### src/rtl/store_buffer.sv
`default_nettype none
// ============================================================================
// Module      : store_buffer
// Description : Posted-write buffer between the CPU memory stage and the data
//               memory. Stores are queued without stalling the CPU and drained
//               in FIFO order whenever memory is free. Loads bypass queued
//               stores unless they hit a buffered word; a hit load waits until
//               every matching store has drained.
// Revision    : 1.0 - initial release
// ----------------------------------------------------------------------------
// Ports
//   clk            in   1   system clock, all state on posedge
//   reset          in   1   synchronous, active-high
//   cpu_addr       in   32  byte address from MEM stage
//   cpu_wdata      in   32  store data
//   cpu_memwrite   in   1   store request, held until cpu_stall low
//   cpu_memread    in   1   load request, held until cpu_stall low
//   cpu_sign_mask  in   4   access size/sign code, passed through unchanged
//   cpu_rdata      out  32  load result, registered
//   cpu_stall      out  1   CPU must hold MEM stage this cycle
//   mem_addr       out  32  address to data memory
//   mem_wdata      out  32  write data to data memory
//   mem_memwrite   out  1   one-cycle write request
//   mem_memread    out  1   one-cycle read request
//   mem_sign_mask  out  4   sign/size code to data memory
//   mem_rdata      in   32  read data from data memory
//   mem_busy       in   1   high while a memory request is in progress
//   sb_empty       out  1   no buffered stores and engine idle
// ============================================================================
module store_buffer #(
   parameter int DEPTH = 4
) (
   input  logic        clk,
   input  logic        reset,
   input  logic [31:0] cpu_addr,
   input  logic [31:0] cpu_wdata,
   input  logic        cpu_memwrite,
   input  logic        cpu_memread,
   input  logic [3:0]  cpu_sign_mask,
   output logic [31:0] cpu_rdata,
   output logic        cpu_stall,
   output logic [31:0] mem_addr,
   output logic [31:0] mem_wdata,
   output logic        mem_memwrite,
   output logic        mem_memread,
   output logic [3:0]  mem_sign_mask,
   input  logic [31:0] mem_rdata,
   input  logic        mem_busy,
   output logic        sb_empty
);

   localparam int PW = $clog2(DEPTH);
   localparam int CW = PW + 1;
   localparam logic [CW-1:0] C_DEPTH = CW'(DEPTH);

   typedef enum logic [2:0] {
      ST_IDLE      = 3'd0,
      ST_ISSUE_RD  = 3'd1,
      ST_ISSUE_WR  = 3'd2,
      ST_WAIT_BUSY = 3'd3,
      ST_WAIT_DONE = 3'd4
   } state_t;

   // -------------------------------------------------------------------------
   // State
   // -------------------------------------------------------------------------
   state_t          state_q, state_d;
   logic            is_rd_q, is_rd_d;          // in-flight request is a load
   logic [31:0]     req_addr_q, req_addr_d;
   logic [31:0]     req_wdata_q, req_wdata_d;
   logic [3:0]      req_mask_q, req_mask_d;
   logic            load_done_q, load_done_d;
   logic [31:0]     rdata_q, rdata_d;

   logic [CW-1:0]   count_q, count_d;
   logic [PW-1:0]   wr_ptr_q, wr_ptr_d;
   logic [PW-1:0]   rd_ptr_q, rd_ptr_d;

   logic [31:0]     fifo_addr_q  [DEPTH];
   logic [31:0]     fifo_wdata_q [DEPTH];
   logic [3:0]      fifo_mask_q  [DEPTH];

   // -------------------------------------------------------------------------
   // FIFO status and load-hit detection
   // -------------------------------------------------------------------------
   logic             full;
   logic             enq;
   logic             deq;
   logic             hit;
   logic             load_pending;
   logic [DEPTH-1:0] hit_vec;

   assign full = (count_q == C_DEPTH);
   assign enq  = cpu_memwrite & ~full;
   // The head entry is only removed once its write has fully completed, so an
   // in-flight store still counts toward hits until memory drops busy.
   assign deq  = (state_q == ST_WAIT_DONE) & ~is_rd_q & ~mem_busy;

   // An entry is live when its distance from the read pointer is below count.
   for (genvar gi = 0; gi < DEPTH; gi++) begin : g_entry
      logic [PW-1:0] age;
      assign age         = PW'(gi) - rd_ptr_q;
      assign hit_vec[gi] = ({1'b0, age} < count_q) &&
                           (fifo_addr_q[gi][31:2] == cpu_addr[31:2]);
   end

   assign hit = |hit_vec;

   // load_done masks the load for the single cycle in which the CPU is
   // released, so the still-asserted cpu_memread is not issued a second time.
   assign load_pending = cpu_memread & ~hit & ~load_done_q;

   // -------------------------------------------------------------------------
   // Pointer / count next state
   // -------------------------------------------------------------------------
   always_comb begin
      wr_ptr_d = wr_ptr_q;
      rd_ptr_d = rd_ptr_q;
      count_d  = count_q;
      if (enq) begin
         wr_ptr_d = wr_ptr_q + PW'(1);
      end
      if (deq) begin
         rd_ptr_d = rd_ptr_q + PW'(1);
      end
      case ({enq, deq})
         2'b10:   count_d = count_q + CW'(1);
         2'b01:   count_d = count_q - CW'(1);
         default: count_d = count_q;
      endcase
   end

   // -------------------------------------------------------------------------
   // Memory engine next state
   // -------------------------------------------------------------------------
   always_comb begin
      state_d     = state_q;
      is_rd_d     = is_rd_q;
      req_addr_d  = req_addr_q;
      req_wdata_d = req_wdata_q;
      req_mask_d  = req_mask_q;
      load_done_d = 1'b0;
      rdata_d     = rdata_q;

      case (state_q)
         ST_IDLE: begin
            if (!mem_busy) begin
               if (load_pending) begin
                  // Loads take priority over draining non-matching stores.
                  state_d     = ST_ISSUE_RD;
                  is_rd_d     = 1'b1;
                  req_addr_d  = cpu_addr;
                  req_wdata_d = 32'h0;
                  req_mask_d  = cpu_sign_mask;
               end else if (count_q != '0) begin
                  state_d     = ST_ISSUE_WR;
                  is_rd_d     = 1'b0;
                  req_addr_d  = fifo_addr_q[rd_ptr_q];
                  req_wdata_d = fifo_wdata_q[rd_ptr_q];
                  req_mask_d  = fifo_mask_q[rd_ptr_q];
               end
            end
         end
         ST_ISSUE_RD,
         ST_ISSUE_WR: begin
            state_d = ST_WAIT_BUSY;
         end
         ST_WAIT_BUSY: begin
            if (mem_busy) begin
               state_d = ST_WAIT_DONE;
            end
         end
         ST_WAIT_DONE: begin
            if (!mem_busy) begin
               state_d = ST_IDLE;
               if (is_rd_q) begin
                  rdata_d     = mem_rdata;
                  load_done_d = 1'b1;
               end
            end
         end
         default: begin
            state_d = ST_IDLE;
         end
      endcase
   end

   // -------------------------------------------------------------------------
   // Control registers
   // -------------------------------------------------------------------------
   always_ff @(posedge clk) begin
      if (reset) begin
         state_q     <= ST_IDLE;
         is_rd_q     <= 1'b0;
         req_addr_q  <= 32'h0;
         req_wdata_q <= 32'h0;
         req_mask_q  <= 4'h0;
         load_done_q <= 1'b0;
         rdata_q     <= 32'h0;
         count_q     <= '0;
         wr_ptr_q    <= '0;
         rd_ptr_q    <= '0;
      end else begin
         state_q     <= state_d;
         is_rd_q     <= is_rd_d;
         req_addr_q  <= req_addr_d;
         req_wdata_q <= req_wdata_d;
         req_mask_q  <= req_mask_d;
         load_done_q <= load_done_d;
         rdata_q     <= rdata_d;
         count_q     <= count_d;
         wr_ptr_q    <= wr_ptr_d;
         rd_ptr_q    <= rd_ptr_d;
      end
   end

   // Entry storage needs no reset: liveness is governed by count/pointers.
   always_ff @(posedge clk) begin
      if (enq && !reset) begin
         fifo_addr_q[wr_ptr_q]  <= cpu_addr;
         fifo_wdata_q[wr_ptr_q] <= cpu_wdata;
         fifo_mask_q[wr_ptr_q]  <= cpu_sign_mask;
      end
   end

   // -------------------------------------------------------------------------
   // Outputs; reset is synchronous, so outputs are also gated by reset to be
   // quiet during the very first reset cycle.
   // -------------------------------------------------------------------------
   assign cpu_rdata     = rdata_q;
   assign cpu_stall     = ~reset & ((cpu_memwrite & full) | (cpu_memread & ~load_done_q));
   assign mem_addr      = reset ? 32'h0 : req_addr_q;
   assign mem_wdata     = reset ? 32'h0 : req_wdata_q;
   assign mem_sign_mask = reset ? 4'h0  : req_mask_q;
   assign mem_memwrite  = ~reset & (state_q == ST_ISSUE_WR);
   assign mem_memread   = ~reset & (state_q == ST_ISSUE_RD);
   assign sb_empty      = reset | ((count_q == '0) & (state_q == ST_IDLE));

endmodule
`default_nettype wire

### config.mk
export PLATFORM = ihp-sg13g2
export DESIGN_NAME = store_buffer
export DESIGN_NICKNAME = d
export VERILOG_FILES = /design/src/rtl/store_buffer.sv
export SDC_FILE = /design/constraint.sdc
export NUM_CORES = 1
export LEC_CHECK = 0
export ABC_CLOCK_PERIOD_IN_PS = 2100
export BUFFER_PORTS_ARGS = -buffer_cell sg13g2_buf_2
export CAP_MARGIN = 20
export CORE_ASPECT_RATIO = 0.7
export CORE_MARGIN = 18
export CORE_UTILIZATION = 35
export CTS_BUF_LIST = sg13g2_buf_4 sg13g2_buf_8
export DETAILED_ROUTE_END_ITERATION = 7
export SLEW_MARGIN = 10
export SYNTH_ARGS = -nofsm -noshare
export SYNTH_HDL_FRONTEND = slang
export SYNTH_SLANG_ARGS = --single-unit
### constraint.sdc
create_clock -name clk -period 2.1 [get_ports clk]
set_input_delay 0.105 -clock clk [delete_from_list [all_inputs] [get_ports clk]]
set_output_delay 0.105 -clock clk [all_outputs]
set_load 0.03 [all_outputs]
Word level (Yosys, flattened, before mapping)

Memory sizes are Yosys's and may differ from the RTL's. A register that Yosys moved wholly into a read port is not among the register bits.
Cells that the tools add are included.

Register bits: 112
Memory bits (writable): 272
Output and inout bits: 104
Logic and storage cells: 104
Memories: 3

Memory list:

| memory       | depth | width | rd ports | clocked after memory_dff | wr ports | line | RTL |
|---|---|---|---|---|---|---|---|
| fifo_addr_q  | 4     | 32    | 5        | 1                        | 1        | 79   | `logic [31:0] fifo_addr_q [DEPTH];` |
| fifo_wdata_q | 4     | 32    | 1        | 1                        | 1        | 80   | `logic [31:0] fifo_wdata_q [DEPTH];` |
| fifo_mask_q  | 4     | 4     | 1        | 1                        | 1        | 81   | `logic [3:0] fifo_mask_q [DEPTH];` |

$add $sub $neg: 8
Order comparisons: 4
Equal/unequal tests: 15
Multiplexer cells: 27
Bitwise gates (word level): 20
Reduce and logical (&&, ||, !) cells: 17

Operators with widths:

| operator              | count |
|---|---|
| $mux W32              | 6 |
| $eq A30 B30 Y1        | 4 |
| $mux W3               | 5 |
| $lt A2 B3 Y1          | 4 |
| $mux W2               | 6 |
| $mux W4               | 3 |
| $pmux W3 S4           | 1 |
| $and A1 B1 Y1         | 11 |
| $not A1 Y1            | 7 |
| $eq A3 B2 Y1 const B  | 2 |
| $eq A3 B3 Y1 const B  | 2 |
| $logic_not A3 Y1      | 2 |
| $ne A2 B2 Y1 const B  | 3 |
| $pmux W3 S2           | 1 |
| $reduce_and A3 Y1     | 2 |
| $logic_and A1 B1 Y1   | 5 |
| $mux W1               | 5 |
| $add A2 B1 Y2 const B | 2 |
| $reduce_and A4 Y1     | 1 |
| $reduce_bool A2 Y1    | 2 |
| $reduce_or A4 Y1      | 1 |
| $sub A1 B2 Y2 const A | 2 |
| $sub A2 B2 Y2 const A | 2 |
| $add A3 B1 Y3 const B | 1 |
| other kinds (10)      | 11 |

Longest topological paths before layout

Gate-level depths: netlist (run 1).

Word-level depth: 10
Mapped depth: 11
Depth with buffers taken out: 7

Least setup slack after synthesis (run 1)

OpenSTA, ideal clock, no wires.

Path type: register to register
From: mem fifo_addr_q[2][23]
To: reg req_wdata_q[0]
Data arrival time: 1.289 ns
Data required time: 1.983 ns
Slack: 0.695 ns
Stages on the path, launching flop included: 10
Path buffers: 2
Period minus slack after synthesis: 1.405 ns
Cells stage by stage: dfrbpq_1 xor2_1 nor4_2 nand4_1 or4_1 and3_2 buf_8 a21oi_2 buf_8 a21o_1

RTL lines:

| what                 | line | RTL |
|---|---|---|
| start, declared      | 79   |  |
| end signal, assigned | 207  | `req_wdata_q <= req_wdata_d;` |
| end, declared        | 70   | `logic [31:0] req_wdata_q, req_wdata_d;` |

Worst setup path after layout (run 1)

From: in cpu_addr[23]
To: reg req_wdata_q[22]

Word-level cells in the longest chain between the ends: 8

RTL lines:

| what                         | line | RTL |
|---|---|---|
| start, declared              | 35   | `input logic [31:0] cpu_addr,` |
| $eq A30 B30 Y1               | 104  | `(fifo_addr_q[gi][31:2] == cpu_addr[31:2]);` |
| $logic_and A1 B1 Y1          | 103  | `assign hit_vec[gi] = ({1'b0, age} < count_q) &&` |
| $reduce_or A4 Y1 *           | 107  | `assign hit = \|hit_vec;` |
| $not A1 Y1 *                 | 111  | `assign load_pending = cpu_memread & ~hit & ~load_done_q;` |
| $and A1 B1 Y1 * (2 in a row) | 111  |  |
| $reduce_bool A2 Y1 (no line) | n/a  |  |
| $reduce_and A3 Y1 (no line)  | n/a  |  |

Mark *: on every way between the ends. The rest lies on a longest branch, timed or not.
A chain may end at the register's enable or synchronous reset.

==> flow_summary.yaml, run 1 <==
clock_network:
  clock_sink_count: 386
  cts_root_buf: "buf_8"
  cts_setup_buffers: 0
  cts_made_buffers: 58
  h-tree-depth: 3
  cts.clk_slew.worst_paths_ps: 40
  cts_tree: "built"
  clock_path_buffers: 3
  clk_latency_ps: 340
pwr:
  p_sw_mw: 4.04
  swShare_pct: 20.1
  peakVddDrop_uv: 7590
  sequentialPowerShare_pct: 64.3
  combPwrFrac_pct: 14.7
  powerDensity_nw_per_um2: 471
  leakage_nw: 3910
  clockPowerShare_pct: 21.1
  cell_internal_pwr_mw: 16.1
floorplanning:
  fp-row-count: 70
  io_pins: 209
  start_util_pct: 35.5
  die_area_um2: 127000
  taps: 0
  die_y_um: 304
  coreArea_um2: 101000
  die_w_um: 419
yosys:
  yosysUniqueCellTypes: 36
  synth_ff_type: "dfrbpq_1"
  yosysSeqAreaShare_pct: 52.7
  synth.top_cells.by_area: "dfrbpq_1 53%, mux2_1 12%, mux4_1 7.2%, nand2_1 3.0%, o21ai_1 2.9%"
  ys_seq_elements: 386
  synthesis.area_um2: 35900
  syn-instance-count: 1625
  synth_top_area_cell: "dfrbpq_1"
  avgSynthCellArea_um2: 22.1
  synth_warnings: 1
  netlist.area_leader.share_pct: 52.7
cells_and_area:
  final_cell_mix: "386 x dfrbpq_1, 386 x tiehi, 236 x mux2_1"
  diodes: 0
  fillers: 5927
  instances_no_fill: 2389
  final_layout_size_suffix_gt1_share_pct: 13.4
  nets: 2486
  syn_to_final_growth_pct: 19.1
worst_setup_path:
  crit_required_ps: 2310
  cp_num_cells: 11
  r2r_slack_ps: 130
  critPathLaunchType: "primary input"
  cp-endpoint: "req_wdata_q[22]"
  r2r-end: "req_wdata_q[22]"
  cp-startpoint: "cpu_addr[23]"
  endpoint_kind: "register"
  cp_max_fo: 8
  slowest_stage: "dlygate4sd3_1"
  crit_buf_inv: 4
  rr_worst_depth: 9
  arrival_ps: 2220
  slowest_delay_ps: 360
  cpMostUsedCell: "buf_2"
  cpLargestDelayFamily: "simple AND/OR/NAND/NOR gates"
  path_cells: "dlygate4sd3_1, buf_2, xor2_1, nor4_1, nand4_1, nor3_2, nor3_1, buf_2, buf_1, a221oi_1, a21o_1"
  crit_type: "in2reg"
  reg2reg_from: "fifo_addr_q[0][23]"
placed_design:
  place_inst: 2232
  place_congestion: 0.531
  dp.final_hpwl_um: 61700
  port-buffer-count: 208
  pre_cts_ws_ps: 32.1
timing:
  max-slew-margin-rel_pct: 82.8
  finalWorstSetupSlack_ps: 83.1
  setup_viol: 0
  hold_violations: 0
  fin_worst_skew_ps: 17.8
  report.final.slew_viol_count: 0
  max_freq_ghz: 0.496
  rsz0062_at_grt: "no"
  drv_fanout: 0
  min_period_ps: 2020
  fin_setup_tns_ps: 0
  fin_crit_sh_pct: 96.0
  worst_slew_pin_slew_ps: 431
global_routing:
  grt_overflow: 0
  grt_max_degree: 9
  grt_pass1_wl_um: 117000
  antenna_found_initial: 0
  grt_pass1_vias: 15037
  grt.total_usage_pct: 7.97
detailed_routing:
  vias: 13854
  drt_iter0_markers: 748
  wl_per_cell_um: 33.1
  drc: 0
  postRouteAntennaNets: 0
  wl_um: 79200
  first_pass_iters: 5
  via_per_inst: 5.80
status:
  status: "complete, no violations"
min_path:
  hp-class: "in2reg"
run:
  maxCapViolations: 0
-- per-layer routing --
layer | vias up | share of wire [%] | wire length, um | global-route usage [%]
Metal5 | - | 0.25 | 199 | 0.0555
Metal3 | 209 | 48 | 38300 | 14.2
Metal2 | 6412 | 50 | 39500 | 17.9
Metal4 | 6 | 1.4 | 1080 | 0.00329
Metal1 | 7227 | - | - | -
-- power by group through the flow --
stage | clock, mW | combinational, mW | sequential, mW
3_3_place_gp | 0 | 2.78 | 13.0
6_report | 4.24 | 2.95 | 12.9
5_1_grt | 4.59 | 3.22 | 13.1
4_1_cts | 4.31 | 2.93 | 12.9
3_5_place_dp | 0 | 2.81 | 13.0
2_1_floorplan | 0 | 2.17 | 12.7
-- flip-flops by register name (all words and copies together) (netlist names), named ones only --
| register | cells |
|---|---|
| count_q | 3 |
| rd_ptr_q | 2 |
| req_addr_q | 32 |
| load_done_q | 1 |
| fifo_mask_q | 16 |
| req_mask_q | 4 |
| is_rd_q | 1 |
| cpu_rdata | 32 |
| state_q | 3 |
| req_wdata_q | 32 |
| fifo_addr_q | 128 |
| fifo_wdata_q | 128 |
| wr_ptr_q | 2 |
-- Yosys cell counts, types with 42 or more instances --
cell      number
nand2_1      149
inv_1         71
a21oi_1       46
o21ai_1      113
buf_8         42
buf_1         61
xor2_1        61
a221oi_1      67
mux4_1        68
mux2_1       236
dfrbpq_1     386
xnor2_1       66
-- logic make-up (layout without fill, tap and decap cells) --
| family | count (synthesis) | count (layout) | synth area share, % |
|---|---|---|---|
| xor+xnor | 127 | 127 | 5.14 |
| flops | 386 | 386 | 52.7 |
| compound gates | 259 | 259 | 7.91 |
| buf+inv | 232 | 611 | 7.45 |
| other cells | 1 | 386 | 0.0202 |
| simple gates | 316 | 316 | 7.61 |
| mux | 304 | 304 | 19.2 |
-- final cells by class --
| cell class | instances | area [um^2] | area share (%) |
|---|---|---|---|
| Clock buffer | 66 | 1560 | 3.64 |
| Clock inverter | 2 | 12.7 | 0.0297 |
| Inverter | 71 | 386 | 0.905 |
| Multi-Input combinational cell | 1006 | 14300 | 33.5 |
| Sequential cell | 386 | 18900 | 44.3 |
| Tie cell | 386 | 2800 | 6.56 |
| Timing Repair Buffer | 472 | 4750 | 11.1 |
-- how the worst min path moves through the flow --
stage	slack, ps	cells past startpoint	start	end
6_report	50	2	cpu_addr[17]	fifo_addr_q[2][17]
5_1_grt	0.4	2	cpu_addr[9]	fifo_addr_q[2][9]
3_3_place_gp	270	2	fifo_addr_q[3][0]	fifo_addr_q[3][0]
3_5_place_dp	280	2	fifo_mask_q[3][0]	fifo_mask_q[3][0]
2_1_floorplan	210	2	mem_rdata[0]	cpu_rdata[0]
4_1_cts	0.4	2	cpu_addr[21]	fifo_addr_q[2][21]
-- per-stage QoR --
step | total power, mW | hold slack, ps | cell area [um^2] | utilization (%)
after floorplan | 14.9 | 211 | 38700 | -
after global placement | 15.7 | 275 | 39700 | 39.2
after detailed placement | 15.8 | 278 | 39700 | 39.2
after CTS | 20.2 | 0.399 | 42500 | 42.0
after global routing | 20.9 | 0.399 | 42700 | 42.3
final | 20.1 | 54.1 | 42700 | 42.3
-- worst register-to-register path, delay by kind of cell (launching register included) --
kind / cells / stage delay (ps)
xor gates and xnor gates: 1 / 130
buffers and inverters: 2 / 300
and+or+nand+nor: 4 / 900
DFF: 1 / 220
AOI/OAI and AO/OA: 2 / 290
-- timing repair --
| item | CTS | global route |
|---|---|---|
| resized for setup | 0 | 1 |
| hold buffers | 75 | 14 |
| setup endpoints to repair | 0 | 44 |
| endpoints found under the hold margin | 195 | 29 |
Power figures use the tool's default switching activity.
==> inputs of run 2 (changes only) <==
--- a/config.mk
+++ b/config.mk
@@ -13,6 +13,7 @@
 export CORE_UTILIZATION = 35
 export CTS_BUF_LIST = sg13g2_buf_4 sg13g2_buf_8
 export DETAILED_ROUTE_END_ITERATION = 7
+export PLACE_DENSITY = 0.51
 export SLEW_MARGIN = 10
 export SYNTH_ARGS = -nofsm -noshare
 export SYNTH_HDL_FRONTEND = slang
==> run 2 against run 1 <==
Sequential cell count unchanged. Highest routed layer is now Metal4. Clock-buffer cell count down 1. Clock power about the same. Non-clock buffer count up 13. Largest power group unchanged. Setup slack worse by 65 ps. Total power about the same. Sequential share of layout area down 0.18 points. Final cell count up 0.46%. Via count down 2.3%. Maximum frequency down 3.1%.
==> flow_summary.yaml, run 2 (synthesis results as in run 1) <==
detailed_routing:
  vias: 13533
  via_per_inst: 5.64
  drc: 0
  drt_iter0_markers: 578
  wl_metal2_um: 38900
  postRouteAntennaNets: 0
  first_pass_iters: 4
  dr_wl_metal3_um: 42100
  wl_um: 81400
  top_layer: "Metal4"
  wl_metal4_um: 370
  wl_per_cell_um: 33.9
clock_network:
  cts_tree: "built"
  cts_made_buffers: 58
  clock_sink_count: 386
  h-tree-depth: 3
  cts.clk_slew.worst_paths_ps: 30
  clock_path_buffers: 3
  cts_root_buf: "buf_8"
  clk_latency_ps: 330
cells_and_area:
  final_cell_mix: "386 x dfrbpq_1, 386 x tiehi, 244 x buf_2"
  diodes: 0
  reg.largest.list: "fifo_addr_q x128, fifo_wdata_q x128"
  instances_no_fill: 2400
  nets: 2499
  syn_to_final_growth_pct: 19.6
  final_layout_size_suffix_gt1_share_pct: 14.2
timing:
  report.final.slew_viol_count: 0
  min_period_ps: 2080
  rsz0062_at_grt: "no"
  drv_fanout: 0
  fin_setup_tns_ps: 0
  hold_violations: 0
  fin_worst_skew_ps: 13.1
  setup_viol: 0
  worst_slew_pin_slew_ps: 540
  max_freq_ghz: 0.480
  fin_crit_sh_pct: 99.1
  max-slew-margin-rel_pct: 78.5
floorplanning:
  die_w_um: 419
  start_util_pct: 35.5
  taps: 0
  io_pins: 209
  die_y_um: 304
  fp-row-count: 70
  coreArea_um2: 101000
  die_area_um2: 127000
placed_design:
  place_congestion: 0.526
  place_inst: 2247
  port-buffer-count: 208
  dp.final_hpwl_um: 63100
worst_setup_path:
  path_cells: "dlygate4sd3_1, buf_2, xnor2_1, nand4_1, nor4_1, nand3_1, and3_2, buf_4, buf_1, a221oi_1, a21o_1"
  rr_worst_depth: 9
  cp-startpoint: "cpu_addr[2]"
  reg2reg_from: "fifo_addr_q[3][2]"
  r2r_slack_ps: 100
  crit_type: "in2reg"
  arrival_ps: 2290
  endpoint_kind: "register"
  slowest_stage: "dlygate4sd3_1"
  cpLargestDelayFamily: "simple AND/OR/NAND/NOR gates"
  critPathLaunchType: "primary input"
  crit_required_ps: 2300
  crit_buf_inv: 4
  r2r-end: "req_wdata_q[31]"
  cp_max_fo: 8
  slowest_delay_ps: 370
min_path:
  hp-class: "in2reg"
  hold_start: "cpu_addr[29]"
  min_path_cells: 2
  holdPathEnd: "fifo_addr_q[1][29]"
pwr:
  peakVddDrop_uv: 9130
  power_mw: 20.1
  powerDensity_nw_per_um2: 469
  leakage_nw: 3880
global_routing:
  grt_overflow: 0
  antenna_found_initial: 0
  grt_max_degree: 9
  grt.total_usage_pct: 8.15
  grt_pass1_vias: 15151
  grt_pass1_wl_um: 119000
status:
  status: "complete, no violations"
run:
  maxCapViolations: 0
[run 2: cell count changes in the layout (fill, tap and decap cells not counted), sizes merged]
cell,previous run,this run
buf,449,465
dlygate4sd3,89,85
inv,73,72
[run 2: area by class of cell]
cell class,instances,area [um^2]
Inverter,71,386
Multi-Input combinational cell,1006,14300
Sequential cell,386,18900
Clock buffer,65,1530
Tie cell,386,2800
Timing Repair Buffer,485,4930
Fill cell,6039,58200
Clock inverter,1,18.1
[run 2: how the worst max path moves through the flow]
stage,endpoint,depth (start not counted)
6_report,req_wdata_q[31],11
3_5_place_dp,req_wdata_q[19],9
2_1_floorplan,req_wdata_q[0],9
5_1_grt,req_wdata_q[12],11
3_3_place_gp,req_wdata_q[17],11
4_1_cts,req_wdata_q[19],10
[run 2: per-stage QoR]
step | cell area [um^2] | hold slack, ps | util (%) | setup WS, ps
3_5_place_dp | 39900 | 279 | 39.5 | 25.1
4_1_cts | 42700 | 1.44 | 42.3 | 12.4
5_1_grt | 42900 | 0.0648 | 42.4 | 4.34
6_report | 42900 | 57.0 | 42.4 | 18.3
3_3_place_gp | 39900 | 276 | 39.5 | 26.2
2_1_floorplan | 38700 | 211 | - | 695
[run 2: what timing repair did]
item	in CTS	in global routing
endpoints found under the hold margin	203	10
hold buffers	79	6
resized for setup	0	4
setup endpoints to repair	0	44
setup buffers	0	2
[run 2: metal layers]
layer   up-vias  global-route usage (%)
Metal4        0                       0
Metal5        -                       0
Metal3       68                    15.6
Metal1     7258                       -
Metal2     6207                    17.1
[run 2: power by group]
part / internal (mW) / switching (mW)
sequential: 12.1 / 0.761
combinational: 1.66 / 1.34
clock: 2.28 / 1.94
==> inputs of run 3 (changes only) <==
--- a/config.mk
+++ b/config.mk
@@ -6,14 +6,14 @@
 export NUM_CORES = 1
 export LEC_CHECK = 0
 export ABC_CLOCK_PERIOD_IN_PS = 2100
-export BUFFER_PORTS_ARGS = -buffer_cell sg13g2_buf_2
 export CAP_MARGIN = 20
 export CORE_ASPECT_RATIO = 0.7
 export CORE_MARGIN = 18
 export CORE_UTILIZATION = 35
 export CTS_BUF_LIST = sg13g2_buf_4 sg13g2_buf_8
 export DETAILED_ROUTE_END_ITERATION = 7
-export PLACE_DENSITY = 0.51
+export DONT_BUFFER_PORTS = 1
+export PLACE_DENSITY = 0.48
 export SLEW_MARGIN = 10
 export SYNTH_ARGS = -nofsm -noshare
 export SYNTH_HDL_FRONTEND = slang
==> run 3 against run 2 <==
Total power decreased by 0.30%. Wire length rose by 4.8%. Combinational power is 3% lower. Clock skew fell by 3.7 ps. Clock-buffer cell count did not move.
==> flow_summary.yaml, run 3 (synthesis results as in run 1) <==
status:
  status: "complete, no violations"
clock_network:
  clock_sink_count: 386
  cts.clk_slew.worst_paths_ps: 40
  cts_root_buf: "buf_8"
  cts_made_buffers: 58
  clk_latency_ps: 330
  cts_tree: "built"
  clock_path_buffers: 3
  h-tree-depth: 3
worst_setup_path:
  cp_max_fo: 8
  crit_type: "reg2reg"
  critPathLaunchType: "register"
  reg2reg_from: "fifo_addr_q[2][29]"
  endpoint_kind: "register"
  crit_required_ps: 2290
  r2r_slack_ps: 170
  r2r-end: "req_addr_q[11]"
  rr_worst_depth: 11
  arrival_ps: 2120
pwr:
  clockPowerShare_pct: 21.3
  sequentialPowerShare_pct: 64.3
  swShare_pct: 20.1
  powerDensity_nw_per_um2: 486
  peakVddDrop_uv: 6300
  p_sw_mw: 4.04
  cell_internal_pwr_mw: 16.0
  leakage_nw: 3960
  combPwrFrac_pct: 14.4
floorplanning:
  io_pins: 209
  die_area_um2: 127000
  taps: 0
  fp-row-count: 70
  start_util_pct: 35.5
  die_w_um: 419
  die_y_um: 304
  coreArea_um2: 101000
cells_and_area:
  nets: 2296
  diodes: 0
  fin_util_pct: 40.8
  final_area_um2: 41300
  final_layout_size_suffix_gt1_share_pct: 6.14
  final_cell_mix: "386 x dfrbpq_1, 386 x tiehi, 236 x mux2_1"
  syn_to_final_growth_pct: 15.1
  reg.largest.list: "fifo_addr_q x128, fifo_wdata_q x128"
placed_design:
  pre_cts_ws_ps: 135
  port-buffer-count: 0
  place_congestion: 0.505
  dp.final_hpwl_um: 62900
  placedInstanceArea_um2: 38000
detailed_routing:
  drt_iter0_markers: 538
  first_pass_iters: 4
  drc: 0
  wl_per_cell_um: 38.8
  vias: 13110
  wl_um: 85300
  postRouteAntennaNets: 0
  via_per_inst: 5.97
global_routing:
  grt_overflow: 0
  grt_pass1_vias: 14602
  antenna_found_initial: 1
  grt.total_usage_pct: 8.59
  grt_max_degree: 45
  grt_pass1_wl_um: 123000
timing:
  max-slew-margin-rel_pct: 82.1
  fin_hold_ws_ps: 54.3
  fin_setup_tns_ps: 0
  rsz0062_at_grt: "no"
  finalWorstSetupSlack_ps: 168
  fin_crit_sh_pct: 92.0
  max_freq_ghz: 0.518
  report.final.slew_viol_count: 0
  fin_worst_skew_ps: 9.39
  hold_violations: 0
  setup_viol: 0
  drv_fanout: 0
  min_period_ps: 1930
  worst_slew_pin_slew_ps: 448
min_path:
  hold_start: "cpu_memwrite"
  hp-class: "in2reg"
  holdPathEnd: "count_q[2]"
  min_path_cells: 3
run:
  maxCapViolations: 0
[run 3: cell count changes in the layout (fill, tap and decap cells not counted)]
cell	before	now
nor3_2	4	3
buf_4	7	15
buf_2	244	32
buf_1	140	121
nor4_2	5	3
buf_8	74	75
nor3_1	5	6
nor4_1	16	18
dlygate4sd3_1	85	103
buf_16	0	1
[run 3: worst max path at each step]
stage / start / endpoint / cells after the start
2_1_floorplan: fifo_addr_q[2][23] / req_wdata_q[0] / 9
3_3_place_gp: fifo_addr_q[3][12] / req_wdata_q[25] / 9
3_5_place_dp: fifo_addr_q[0][23] / req_addr_q[11] / 10
4_1_cts: fifo_addr_q[2][29] / req_addr_q[11] / 11
5_1_grt: fifo_addr_q[2][29] / req_addr_q[11] / 11
6_report: fifo_addr_q[2][29] / req_addr_q[11] / 11
[run 3: metal layers]
| metal | up-vias | track usage [%] | wire length (um) |
|---|---|---|---|
| Metal5 | - | 0 | 0 |
| Metal1 | 6874 | - | - |
| Metal2 | 6143 | 18.1 | 40200 |
| Metal3 | 93 | 16.2 | 44100 |
| Metal4 | 0 | 0.122 | 986 |
[run 3: through the flow]
stage | power [mW] | cells
finish | 20.1 | 2197
global route | 20.8 | 2197
CTS | 20.1 | 2188
detailed placement | 15.7 | 2019
global placement | 15.7 | 2018
floorplan | 14.9 | 2010
[run 3: critical path, stage by stage, from the launching register on]
cell,delay (ps)
dfrbpq_1,220
xor2_1,230
nor3_1,130
buf_1,100
nand4_1,190
or4_1,260
nand3_1,70
nor3_1,80
buf_8,120
buf_16,90
buf_2,130
a221oi_1,170
[run 3: power by group through the flow]
stage / logic [mW] / registers, mW / clock network [mW]
final: 2.90 / 12.9 / 4.26
after global routing: 3.16 / 13.0 / 4.61
after CTS: 2.89 / 12.9 / 4.33
after detailed placement: 2.68 / 13.0 / 0
after global placement: 2.69 / 13.0 / 0
after floorplan: 2.17 / 12.7 / 0
[run 3: cell type report]
class | instances | area, um^2
Fill cell | 6097 | 59800
Sequential cell | 386 | 18900
Multi-Input combinational cell | 1006 | 14300
Timing Repair Buffer | 282 | 3350
Tie cell | 386 | 2800
Clock buffer | 65 | 1530
Inverter | 71 | 386
Clock inverter | 1 | 18.1
[run 3: what timing repair did]
action	CTS	global route
endpoints found under the setup margin	0	22
resized for setup	0	1
hold buffers	103	0
endpoints found under the hold margin	354	0
setup buffers	0	1
